<file path="src/rtl/cc1200_spi_sched.sv">
// cc1200_spi_sched: round-robin arbiter sharing one CC1200 SPI engine between config (port 0) and Tx (port 1),
// with start/completion watchdogs and a forced idle gap between transactions.
module cc1200_spi_sched #(
    parameter int BUSY_WAIT  = 16,
    parameter int TIMEOUT    = 4096,
    parameter int GAP_CYCLES = 4
) (
    input  logic        clk,
    input  logic        rst,
    input  logic [1:0]  req_valid,
    input  logic [31:0] req_wdata0,
    input  logic [31:0] req_wdata1,
    input  logic [3:0]  req_wr0,
    input  logic [3:0]  req_wr1,
    output logic [1:0]  req_ready,
    output logic [1:0]  rsp_valid,
    output logic        rsp_err,
    output logic [31:0] rsp_rdata,
    output logic        spi_start,
    input  logic        spi_busy,
    output logic [31:0] spi_wdata,
    output logic [3:0]  spi_wr,
    input  logic [31:0] spi_rdata,
    output logic        grant,
    output logic [7:0]  err_count
);
    localparam logic [2:0] IDLE = 3'd0, START = 3'd1, WAIT_BUSY = 3'd2, WAIT_DONE = 3'd3, GAP = 3'd4;
    logic [2:0]  state;
    logic [15:0] cnt, cnt_inc;
    logic [31:0] cnt_next;
    logic        last, gnt, take, fail, gap_done;
    logic [1:0]  rsp_vec;
    assign gnt       = &req_valid ? ~last : req_valid[1];
    // Launch is held off while the engine is still busy, e.g. after a completion timeout.
    assign take      = state == IDLE && |req_valid && !spi_busy;
    assign req_ready = take ? (gnt ? 2'b10 : 2'b01) : 2'b00;
    assign spi_start = state == START;
    assign cnt_inc   = &cnt ? cnt : cnt + 16'd1;
    assign cnt_next  = {16'd0, cnt} + 32'd1;
    assign gap_done  = {16'd0, cnt} >= 32'(GAP_CYCLES);
    assign rsp_vec   = grant ? 2'b10 : 2'b01;
    assign fail      = state == WAIT_BUSY ? !spi_busy && cnt_next >= 32'(BUSY_WAIT)
                     : state == WAIT_DONE && spi_busy && cnt_next >= 32'(TIMEOUT);
    always_ff @(posedge clk or posedge rst) begin
        if (rst) begin
            state     <= IDLE;
            cnt       <= '0;
            last      <= 1'b1;
            rsp_valid <= '0;
            rsp_err   <= 1'b0;
            rsp_rdata <= '0;
            spi_wdata <= '0;
            spi_wr    <= '0;
            grant     <= 1'b0;
            err_count <= '0;
        end else begin
            rsp_valid <= '0;
            rsp_err   <= 1'b0;
            if (fail) begin
                rsp_valid <= rsp_vec;
                rsp_err   <= 1'b1;
                err_count <= &err_count ? err_count : err_count + 8'd1;
                cnt       <= '0;
                state     <= GAP;
            end else begin
                case (state)
                    IDLE: if (take) begin
                        spi_wdata <= gnt ? req_wdata1 : req_wdata0;
                        spi_wr    <= gnt ? req_wr1 : req_wr0;
                        grant     <= gnt;
                        last      <= gnt;
                        state     <= START;
                    end
                    START: begin
                        cnt   <= '0;
                        state <= WAIT_BUSY;
                    end
                    WAIT_BUSY: begin
                        cnt   <= spi_busy ? '0 : cnt_inc;
                        state <= spi_busy ? WAIT_DONE : WAIT_BUSY;
                    end
                    WAIT_DONE: if (!spi_busy) begin
                        rsp_rdata <= spi_rdata;
                        rsp_valid <= rsp_vec;
                        cnt       <= '0;
                        state     <= GAP;
                    end else begin
                        cnt <= cnt_inc;
                    end
                    GAP: begin
                        cnt   <= cnt_inc;
                        state <= gap_done ? IDLE : GAP;
                    end
                    default: state <= IDLE;
                endcase
            end
        end
    end
endmodule

</file>
<file path="config.mk">
export PLATFORM = ihp-sg13g2
export DESIGN_NAME = cc1200_spi_sched
export DESIGN_NICKNAME = d
export VERILOG_FILES = /design/src/rtl/cc1200_spi_sched.sv
export SDC_FILE = /design/constraint.sdc
export NUM_CORES = 1
export LEC_CHECK = 0
export BUFFER_PORTS_ARGS = -buffer_cell sg13g2_buf_2
export CAP_MARGIN = 40
export CORE_MARGIN = 20
export CORE_UTILIZATION = 46
export CTS_CLUSTER_DIAMETER = 80
export CTS_CLUSTER_SIZE = 4
export DETAILED_ROUTE_END_ITERATION = 6
export GPL_ROUTABILITY_DRIVEN = 0
export PLACE_DENSITY = 0.76
export SKIP_CTS_REPAIR_TIMING = 1
export SYNTH_ARGS = -nofsm -noshare
export SYNTH_HDL_FRONTEND = slang
export SYNTH_SLANG_ARGS = --single-unit
</file>
<file path="constraint.sdc">
create_clock -name clk -period 2.1 [get_ports clk]
set_input_delay 0.105 -clock clk [delete_from_list [all_inputs] [get_ports clk]]
set_output_delay 0.105 -clock clk [all_outputs]
set_load 0.01 [all_outputs]
</file>
### Yosys cells after proc, flatten, opt, wreduce, memory -nomap -nowiden

Index checks and enable logic that the tools add are counted.

| word-level totals | value |
|---|---|
| register bits | 100 |
| input bits | 109 |
| output and inout bits | 83 |
| logic and storage cells | 64 |

| operators by class | value |
|---|---|
| add/sub/neg operators | 3 |
| magnitude comparators | 3 |
| equality and inequality tests | 6 |
| multiplexer cells | 22 |
| bitwise gates (word level) | 4 |
| reduce and logical (&&, ||, !) cells | 16 |

Operator list:

| cell | number |
|---|---|
| 16-bit two-way mux | 4 |
| 16-bit case mux with 4 select lines | 1 |
| 32-bit two-way mux | 1 |
| 16-bit by 1-bit adder with 17-bit output (second input constant) | 1 |
| 17-bit by 13-bit >= comparator with 1-bit output (second input constant) | 1 |
| 17-bit by 5-bit >= comparator with 1-bit output (second input constant) | 1 |
| 16-bit by 1-bit adder with 16-bit output (second input constant) | 1 |
| 16-bit by 3-bit >= comparator with 1-bit output (second input constant) | 1 |
| 16-bit AND reduction | 1 |
| 3-bit case mux with 5 select lines | 1 |
| 2-bit two-way mux | 6 |
| 3-bit two-way mux | 4 |
| 8-bit by 1-bit adder with 8-bit output (second input constant) | 1 |
| 8-bit AND reduction | 1 |
| 3-bit by 2-bit == test with 1-bit output (second input constant) | 2 |
| 3-bit != test (second input constant) | 2 |
| 2-bit AND reduction | 3 |
| 3-bit AND reduction | 2 |
| 1-bit logical AND | 5 |
| 5-bit nonzero test | 1 |
| 1-bit two-way mux | 4 |
| 4-bit two-way mux | 1 |
| 1-bit inverter | 4 |
| 3-bit by 1-bit == test with 1-bit output (second input constant) | 1 |
| 4 further kinds | 4 |

### Logic depth before layout (Yosys ltp)

Gate-level depths: netlist of run 1.

| logic depth | value |
|---|---|
| depth in word-level cells | 6 |
| depth in mapped cells | 9 |
| depth with buffers taken out | 5 |

### Worst setup path before layout of run 1

No wires, ideal clock.

| timing path | value |
|---|---|
| path type | flip-flop to flip-flop |
| start | register cnt[2] |
| end | register err_count[1] |
| library setup time | 125 ps |
| arrival time | 1235 ps |
| slack | 740 ps |
| cell stages (with the launch flop) | 8 |
| buffers on the path | 2 |
| path through | dfrbpq_1 buf_8 nand4_1 nor4_2 o21ai_1 buf_4 a221oi_1 xor2_1 |

| between the ends | value |
|---|---|
| longest elaborated chain between the ends | 5 |
| elaborated cells between the ends (all ways) | 7 |

Ends and longest elaborated chain:

| item | line | RTL |
|---|---|---|
| start: declaration | 29 | `logic [15:0] cnt, cnt_inc;` |
| start signal: assignment | 79 | `cnt <= spi_busy ? '0 : cnt_inc;` |
| start signal: assignment | 88 | `cnt <= cnt_inc;` |
| start signal: assignment | 91 | `cnt <= cnt_inc;` |
| 16-bit by 1-bit adder with 17-bit output (*) | 39 | `assign cnt_next = {16'd0, cnt} + 32'd1;` |
| 17-bit by 13-bit >= comparator with 1-bit output / 17-bit by 5-bit >= comparator with 1-bit output (equally long branches) | 43, 42 |  |
| 1-bit logical AND, on equally long branches | 43, 42 |  |
| 1-bit two-way mux (*) | 42 | `assign fail = state == WAIT_BUSY ? !spi_busy && cnt_next >= 32'(BUSY_WAIT)` |
| 2-bit AND reduction (no line) (*) | n/a |  |
| end signal: assignment | 62 | `err_count <= &err_count ? err_count : err_count + 8'd1;` |
| end: declaration | 25 | `output logic [7:0] err_count` |

Every way passes the cells marked *; elsewhere a longest branch is shown, timed or not.
A chain may end at the register's enable or synchronous reset.

### Worst setup path in the final report of run 1

| timing path | value |
|---|---|
| start | register cnt[2] |
| end | register err_count[2] |

The elaborated chain is that of the path after synthesis.

==> results of run 1 <==
==> state kept, by name, summed over array words and instances (netlist names) <==
signal	flops
rsp_rdata	32
spi_wdata	32
cnt	16
err_count	8
spi_wr	4
state	3
rsp_valid	2
grant	1
last	1
rsp_err	1
==> through the flow <==
step           util, %  worst slack [ns]  power (uW)
2_1_floorplan        -            0.0654        4890
3_5_place_dp      57.6             0.435        5760
3_3_place_gp      57.6             0.528        5700
4_1_cts           60.2             0.417        6830
6_report          65.2             0.416        6920
5_1_grt           65.2             0.276        7230
==> final cells by class <==
cell class / count / share of cell area, %
sequential: 100 / 41.5
timing repair buffer: 297 / 25.5
multi-input combinational: 326 / 28.6
inverter: 11 / 0.507
clock inverter: 12 / 0.554
clock buffer: 17 / 3.32
==> cells in the final DEF, fill, tap and decap left out, drive strengths merged, types with 8 or more instances in the layout <==
cell         synthesis  routed
nand2               18      18
nor3                11      11
and3                 9       9
and2                48      48
dlygate4sd3          0      56
a21oi               88      88
mux2                36      36
buf                 34     258
nand4                8       8
dfrbpq             100     100
inv                 11      23
nor2                53      53
a221oi               8       8
==> routing by layer <==
metal   track usage (%)  part of all wire, %
Metal5                0                    0
Metal4            0.102                  4.4
Metal3             11.9                   41
Metal2             22.1                   55
==> where the power goes <==
group	switching [uW]	internal, uW
logic	1070	930
clock network	478	592
registers	283	3570
==> logic make-up (layout without fill, tap and decap cells) <==
logic type | after synthesis | in the layout
buf+inv | 45 | 337
compound gates | 110 | 110
simple gates | 172 | 172
xor+xnor | 8 | 8
flops | 100 | 100
mux | 36 | 36
==> worst min-delay path, delay by kind of cell <==
family | cells | cell delay (ns)
AO/OA/AOI/OAI | 2 | 0.13
buffers and inverters | 1 | 0.06
==> worst paths after layout <==
kind,start,end,depth (start not counted)
max reg2reg,cnt[2]$_DFFE_PP0P_,err_count[2]$_DFFE_PP0P_,7
max,cnt[2]$_DFFE_PP0P_,err_count[2]$_DFFE_PP0P_,7
min in group asynchronous,rst,rsp_rdata[19]$_DFFE_PP0P_,2
max in group asynchronous,rst,rsp_rdata[10]$_DFFE_PP0P_,4
min reg2reg,grant$_DFFE_PP0P_,rsp_valid[0]$_DFF_PP0_,1
min,req_wdata0[31],spi_wdata[31]$_DFFE_PP0P_,3
==> run summary, run 1 <==
CTS tree: done
Final period utilization: 80.2%
Pin count of the biggest net entering global routing: 17
Status: finished, violations left
Hold Vio Cnt, Final: 1
Reg area: 4900 um2
Max Root-Sink Buffers: 2
Final Critical Period: 1.68 ns
DRC: 0
Register area share after synthesis: 56.7%
Via count: 4,528
Total Routing Usage GR: 8.21%
Detail Placement HPWL: 16.3 mm
Clk slew on worst S/H paths: 0.04 ns
Initial Util: 47.8%
Post-synthesis xor/xnor area fraction: 1.34%
Complex-gate fraction of the synthesized area: 12.3%
Failing checks: negative hold slack, max-fanout violations
Mux cell area share after synthesis: 7.55%
H-tree depth: 4
Max incr delay on CP: 0.24 ns
Max-fanout violation count: 1
Buffers on Ports: 191
ANT nets after route: 0
Top cells by area, synth: dfrbpq_1 57%, a21oi_1 9.1%, mux2_1 7.6%
Synth warnings: 1
Top FF cell, synth: dfrbpq_1
Clock skew: 0.00721 ns
RSZ-0062 raised after global routing: false
Die width: 177 um
Worst-Skew Late Latency: 0.34 ns
Yosys cell types: 32
Simple-gate share of the synthesized area: 17.8%
Area after DPL: 10,400 um2
Diodes inserted: 0
Syn_nets: 580
Vias in the first global route: 4,176
DR WL Metal4: 951 um
Slew margin rel.: 84.0%
Clk sink count: 100
Pre-antenna DRT Iters: 5
Area Growth Syn to Fin: 36.5%
Reg-to-reg setup timing slack: 0.42 ns
Most used cell, CP: buf_1
# fillers: 828
Mapped Area: 8650 um2
Setup crit end kind: register
Post-route cell area: 11,800 um2
Worst slew pin tran: 0.402 ns
Max Cap Viol: 0
WL/cell: 28.5 um
Vias per cell: 5.93
Hold_ws: -0.00831 ns
Required @ worst endpoint: 2.31 ns
Die Area: 31,400 um2
Main combinational cell family by area after synthesis: simple AND/OR/NAND/NOR gates
Nets@finish: 862
Final setup vio count: 0
# IOs: 192
Initial antenna violation count: 0
Max Slew Vio Count: 0
Worst hold path class: input pin to register
Max VDD drop: 5880 uV
CP Max Fanout: 8
Tap Cells: 0
Post-route insts no fill: 763
FF+latch count, synth: 100
Site Rows: 35
WP buf/inv: 2
Final wirelength: 21.7 mm
Root Driver: buf_4
Critical path type: register to register
Multi-input logic area: 3370 um2
Synth Instances: 471
Wire length on Metal2: 12.0 mm
Chip height: 177 um
Share of cells above drive strength 1: 28.2%
Total gr overflow: 0
Core Area: 18,100 um2
Global-route wire length before repair: 29.4 mm
CTS Buf Count: 17
Routed wl Metal3: 8.81 mm
First DRT Iteration DRCs: 269
Slowest cell on crit path: dfrbpq_1
Startpoint types: register
P_leak: 0.494 uW
Power per cell area: 586 nW/um2
Crit-path cells: nand4_1 > nor4_2 > buf_1 > o21ai_1 > buf_1 > a221oi_1 > xor2_1
Setup_tns: 0 ns
# placed instances: 678
Cell family with most CP delay: simple AND/OR/NAND/NOR gates
Area leader, netlist: dfrbpq_1
CP Data Arrival Time: 1.89 ns
Post-synth top cells: 100 x dfrbpq_1, 87 x a21oi_1, 53 x nor2_1, 48 x and2_1, 36 x mux2_1
Count leader, synth: dfrbpq_1
Fmax achieved: 594 MHz
Post-Syn Area per Cell: 18.4 um2
Yosys top cell area share: 56.7%
Power figures use the tool's default switching activity.
==> run 2: changes to the inputs <==
--- a/config.mk
+++ b/config.mk
@@ -8,12 +8,12 @@
 export BUFFER_PORTS_ARGS = -buffer_cell sg13g2_buf_2
 export CAP_MARGIN = 40
 export CORE_MARGIN = 20
-export CORE_UTILIZATION = 46
+export CORE_UTILIZATION = 51
 export CTS_CLUSTER_DIAMETER = 80
 export CTS_CLUSTER_SIZE = 4
 export DETAILED_ROUTE_END_ITERATION = 6
 export GPL_ROUTABILITY_DRIVEN = 0
-export PLACE_DENSITY = 0.76
+export PLACE_DENSITY = 0.81
 export SKIP_CTS_REPAIR_TIMING = 1
 export SYNTH_ARGS = -nofsm -noshare
 export SYNTH_HDL_FRONTEND = slang
==> constraint.sdc (replaced) <==
create_clock -name clk -period 1.7 [get_ports clk]
set_input_delay 0.085 -clock clk [delete_from_list [all_inputs] [get_ports clk]]
set_output_delay 0.085 -clock clk [all_outputs]
set_load 0.01 [all_outputs]
==> run summary, run 2 (synthesis gave the netlist of run 1 again) <==
Status: finished, violations left
Failing checks: max-fanout violations
CP Max Fanout: 8 (unchanged)
Setup crit end kind: primary output
Max-fanout violation count: 1 (unchanged)
Clk slew on worst S/H paths: 0.04 ns (about the same)
Power per cell area: 721 nW/um2 (+23%)
Total gr overflow: 0 (unchanged)
Initial antenna violation count: 0 (unchanged)
CP Data Arrival Time: 1.53 ns (-0.36 ns)
Final wirelength: 24.3 mm (+12%)
Commonest non-fill, non-tap cell in the layout: buf_2
H-tree depth: 4 (unchanged)
Pin count of the biggest net entering global routing: 17 (unchanged)
First DRT Iteration DRCs: 237 (-12%)
# IOs: 192 (unchanged)
Buffers on Ports: 191 (unchanged)
Diodes inserted: 0 (unchanged)
Worst hold path class: input pin to register
Max Root-Sink Buffers: 2 (unchanged)
Via count: 4,818 (+6.4%)
Startpoint types: register
Reg-to-reg setup timing slack: 0.17 ns (-0.25 ns)
Clk sink count: 100 (unchanged)
Max Slew Vio Count: 0 (unchanged)
Vias per cell: 6.13 (+3.3%)
Site Rows: 33 (-5.7%)
Critical path type: register to primary output
Nets@finish: 885 (+2.7%)
Die width: 170 um (-3.9%)
Detail Placement HPWL: 16.6 mm (+1.6%)
Hold Vio Cnt, Final: 0 (-1)
ANT nets after route: 0 (unchanged)
Core Area: 16,200 um2 (-11%)
Final period utilization: 95.2%
DR WL Metal4: 1.20 mm (+26%)
Global-route wire length before repair: 29.6 mm (+0.66%)
Worst slew pin tran: 0.436 ns (+0.0339 ns)
P_leak: 0.364 uW (-26%)
Total Routing Usage GR: 9.04% (+0.83 points)
Pre-antenna DRT Iters: 4 (-1)
Tap Cells: 0 (unchanged)
WL/cell: 30.9 um (+8.6%)
Final setup vio count: 0 (unchanged)
Clock skew: 0.00999 ns (+0.00278 ns)
Final Critical Period: 1.62 ns
Routed wl Metal3: 9.66 mm (+9.7%)
Fmax achieved: 618 MHz
Wire length on Metal2: 13.4 mm (+12%)
CTS tree: done
Root Driver: buf_4
DRC: 0 (unchanged)
Die Area: 29,000 um2 (-7.6%)
Final Util: 74.8% (+9.6 points)
Share of cells above drive strength 1: 28.6% (+0.45 points)
Chip height: 170 um (-3.9%)
Commonest cells after routing, fill and taps aside: 194 x buf_2, 99 x dfrbpq_1, 87 x a21oi_1
Largest registers: rsp_rdata: 32 flops, spi_wdata: 32 flops, cnt: 16 flops
Vias in the first global route: 4,199 (+0.55%)
Initial Util: 53.5% (+5.7 points)
Setup_tns: 0 ns (unchanged)
Worst-Skew Late Latency: 0.34 ns (about the same)
Slew margin rel.: 82.6% (-1.4 points)
Max Cap Viol: 0 (unchanged)
Required @ worst endpoint: 1.62 ns (-0.69 ns)
Max VDD drop: 15,000 uV (+150%)
Area Growth Syn to Fin: 39.8%
CTS Buf Count: 17 (unchanged)
-- run 2: changes by cell type in the layout (fill, tap and decap cells not counted), sizes merged --
cell	delta
dlygate4sd3	+9
buf	+14
-- run 2: path summary, 6_finish.rpt --
path                                      start                   endpoint  cells after the start
min in group asynchronous                   rst  rsp_rdata[20]$_DFFE_PP0P_                      3
setup / recovery           state[2]$_DFFE_PP0P_               req_ready[1]                      7
max in group asynchronous                   rst  spi_wdata[13]$_DFFE_PP0P_                      6
hold reg to reg               grant$_DFFE_PP0P_     rsp_valid[0]$_DFF_PP0_                      1
hold / removal                   req_wdata0[16]  spi_wdata[16]$_DFFE_PP0P_                      3
setup reg to reg             cnt[2]$_DFFE_PP0P_         cnt[5]$_DFFE_PP0P_                      6
-- run 2: power by group --
part           switching (uW)  internal [uW]
combinational            1390           1200
clock                     612            731
sequential                378           4410
-- run 2: metal layers --
metal | vias to the layer above | global-route usage (%) | share of wire, %
Metal2 | 2292 | 23.5 | 55
Metal3 | 188 | 13.8 | 40
Metal1 | 2335 | - | -
Metal5 | - | 0 | 0.053
Metal4 | 3 | 0 | 4.9
-- run 2: critical path, cell delays in order (launching register included) --
cell and delay [ns]:
dfrbpq_1 0.21, buf_1 0.15, inv_1 0.15, and2_2 0.18
buf_2 0.14, buf_2 0.11, and2_1 0.14, buf_2 0.12
-- run 2: final cells by class --
type | count | area [um2]
Multi-Input combinational cell | 326 | 3380
Clock inverter | 12 | 65.3
Inverter | 11 | 61.7
Timing Repair Buffer | 320 | 3290
Fill cell | 639 | 4080
Sequential cell | 100 | 4900
Clock buffer | 17 | 392
-- run 2: stage by stage --
step | instance area (um2) | std cells | hold slack, ns | setup WS [ns] | total power [uW]
6_report | 12100 | 786 | 0.00201 | 0.0816 | 8720
4_1_cts | 11000 | 718 | -0.0722 | 0.0151 | 8490
3_5_place_dp | 10500 | 689 | 0.254 | 0.164 | 7160
5_1_grt | 12100 | 786 | 0.00261 | -0.0294 | 9090
3_3_place_gp | 10500 | 689 | 0.251 | 0.244 | 7060
2_1_floorplan | 8650 | 471 | 0.216 | 0.340 | 6030
==> run 3: changes to the inputs <==
--- a/config.mk
+++ b/config.mk
@@ -8,12 +8,12 @@
 export BUFFER_PORTS_ARGS = -buffer_cell sg13g2_buf_2
 export CAP_MARGIN = 40
 export CORE_MARGIN = 20
-export CORE_UTILIZATION = 51
+export CORE_UTILIZATION = 46
 export CTS_CLUSTER_DIAMETER = 80
 export CTS_CLUSTER_SIZE = 4
 export DETAILED_ROUTE_END_ITERATION = 6
 export GPL_ROUTABILITY_DRIVEN = 0
-export PLACE_DENSITY = 0.81
+export PLACE_DENSITY = 0.76
 export SKIP_CTS_REPAIR_TIMING = 1
 export SYNTH_ARGS = -nofsm -noshare
 export SYNTH_HDL_FRONTEND = slang
==> constraint.sdc (replaced) <==
create_clock -name clk -period 1.37 [get_ports clk]
set_input_delay 0.0685 -clock clk [delete_from_list [all_inputs] [get_ports clk]]
set_output_delay 0.0685 -clock clk [all_outputs]
set_load 0.01 [all_outputs]
==> run summary, run 3 (synthesis gave the netlist of run 1 again) <==
Worst-Skew Late Latency: 0.34 ns (about the same)
Max VDD drop: 11,900 uV (-20%)
Slew margin rel.: 87.7% (+5.1 points)
Max Slew Vio Count: 0 (unchanged)
Wire length on Metal2: 14.1 mm (+5.1%)
Worst slew pin tran: 0.308 ns (-0.127 ns)
DRC: 0 (unchanged)
Area Growth Syn to Fin: 48.7%
P_leak: 0.451 uW (+24%)
Final Critical Period: 1.33 ns
Pin count of the biggest net entering global routing: 17 (unchanged)
Commonest cells after routing, fill and taps aside: 200 x buf_2, 94 x dfrbpq_1, 93 x dlygate4sd3_1
Tap Cells: 0 (unchanged)
Pre-antenna DRT Iters: 4 (unchanged)
Reg-to-reg setup timing slack: 0.04 ns (-0.13 ns)
Hold Vio Cnt, Final: 0 (unchanged)
Largest registers: rsp_rdata: 32 flops, spi_wdata: 32 flops, cnt: 16 flops
Diodes inserted: 0 (unchanged)
Total Routing Usage GR: 8.59% (-0.44 points)
CP Max Fanout: 8 (unchanged)
Clk slew on worst S/H paths: 0.04 ns (about the same)
Status: finished, violations left
Clock skew: 0.00507 ns (-0.00493 ns)
Final Util: 71.1% (-3.7 points)
Max-fanout violation count: 1 (unchanged)
Die Area: 31,400 um2 (+8.3%)
Buffers on Ports: 191 (unchanged)
Critical path type: register to register
Site Rows: 35 (+6.1%)
Die width: 177 um (+4.1%)
ANT nets after route: 0 (unchanged)
Max Cap Viol: 0 (unchanged)
Failing checks: max-fanout violations
R2R depth: 7 (+1)
Final wirelength: 25.5 mm (+5.0%)
Fmax achieved: 750 MHz
Chip height: 177 um (+4.1%)
Vias per cell: 6.17 (+0.58%)
Worst hold path class: input pin to register
Slowest cell on crit path: nor4_2
CTS Buf Count: 17 (unchanged)
Commonest non-fill, non-tap cell in the layout: buf_2
CP Data Arrival Time: 1.54 ns (about the same)
Share of cells above drive strength 1: 29.3% (+0.72 points)
Startpoint types: register
First DRT Iteration DRCs: 314 (+32%)
Initial antenna violation count: 0 (unchanged)
Via count: 5,148 (+6.8%)
DR WL Metal4: 1.93 mm (+60%)
Vias in the first global route: 4,405 (+4.9%)
Global-route wire length before repair: 30.2 mm (+2.3%)
Setup_tns: 0 ns (unchanged)
Setup crit end kind: register
Max incr delay on CP: 0.22 ns (about the same)
Routed wl Metal3: 9.49 mm (-1.8%)
RSZ-0062 raised after global routing: true
Max Root-Sink Buffers: 2 (unchanged)
Nets@finish: 934 (+5.5%)
# fillers: 765 (+20%)
Core Area: 18,100 um2 (+12%)
Worst Hold Depth: 4 (+1)
Root Driver: buf_4
Final setup vio count: 0 (unchanged)
Total gr overflow: 0 (unchanged)
# IOs: 192 (unchanged)
Power per cell area: 852 nW/um2 (+18%)
Required @ worst endpoint: 1.58 ns (-0.04 ns)
Clk sink count: 100 (unchanged)
CTS tree: done
Initial Util: 47.8% (-5.7 points)
Final period utilization: 97.4%
H-tree depth: 4 (unchanged)
Crit-path cells: buf_8 > nand4_1 > nor4_2 > o21ai_1 > buf_2 > a221oi_1 > xor2_1
WL/cell: 30.6 um (-1.1%)
Detail Placement HPWL: 16.6 mm (+0.12%)
run 3: report_power, final:
group	total, uW	switching, uW	internal, uW
clock	1660	754	908
combinational	3400	1770	1630
sequential	5890	419	5480
total	11000	2940	8010
run 3: area by class of cell:
| type | count | area [um2] | area share (%) |
|---|---|---|---|
| sequential | 100 | 4910 | 38.2 |
| timing repair buffer | 369 | 4030 | 31.3 |
| multi-input combinational | 326 | 3400 | 26.5 |
| clock buffer | 17 | 392 | 3.05 |
| clock inverter | 12 | 65.3 | 0.508 |
| inverter | 11 | 61.7 | 0.480 |
run 3: path summary, 6_finish.rpt:
| kind | end | start |
|---|---|---|
| min in group asynchronous | rsp_rdata[15]$_DFFE_PP0P_ | rst |
| hold / removal | spi_wdata[14]$_DFFE_PP0P_ | req_wdata1[14] |
| setup / recovery | err_count[1]$_DFFE_PP0P_ | cnt[8]$_DFFE_PP0P_ |
| setup reg to reg | err_count[1]$_DFFE_PP0P_ | cnt[8]$_DFFE_PP0P_ |
| max in group asynchronous | cnt[5]$_DFFE_PP0P_ | rst |
| hold reg to reg | rsp_valid[0]$_DFF_PP0_ | grant$_DFFE_PP0P_ |
run 3: worst max-delay path: cells and delay by family (launching register included):
family	cells	cell delay, ns
AO/OA/AOI/OAI	2	0.31
XOR/XNOR	1	0.14
flip-flops	1	0.20
AND/OR/NAND/NOR	2	0.34
buffers and inverters	2	0.20
run 3: stage by stage:
step | worst slack (ns) | cell area [um2] | power (uW) | hold WS [ns] | instances
final | 0.0361 | 12900 | 11000 | 0.00845 | 835
after global routing | -0.0979 | 12900 | 11400 | 0.00303 | 835
after CTS | -0.186 | 11100 | 10600 | -0.0971 | 731
after detailed placement | 0.0161 | 10700 | 8940 | 0.262 | 702
after global placement | 0.0816 | 10700 | 8820 | 0.261 | 702
after floorplan | 0.0103 | 8650 | 7480 | 0.200 | 471
run 3: per-layer routing:
layer / track usage, % / up-vias / part of all wire [%]
Metal1: - / 2440 / -
Metal2: 22.9 / 2458 / 55
Metal3: 12.5 / 247 / 37
Metal4: 0.248 / 3 / 7.6
Metal5: 0 / - / 0.031
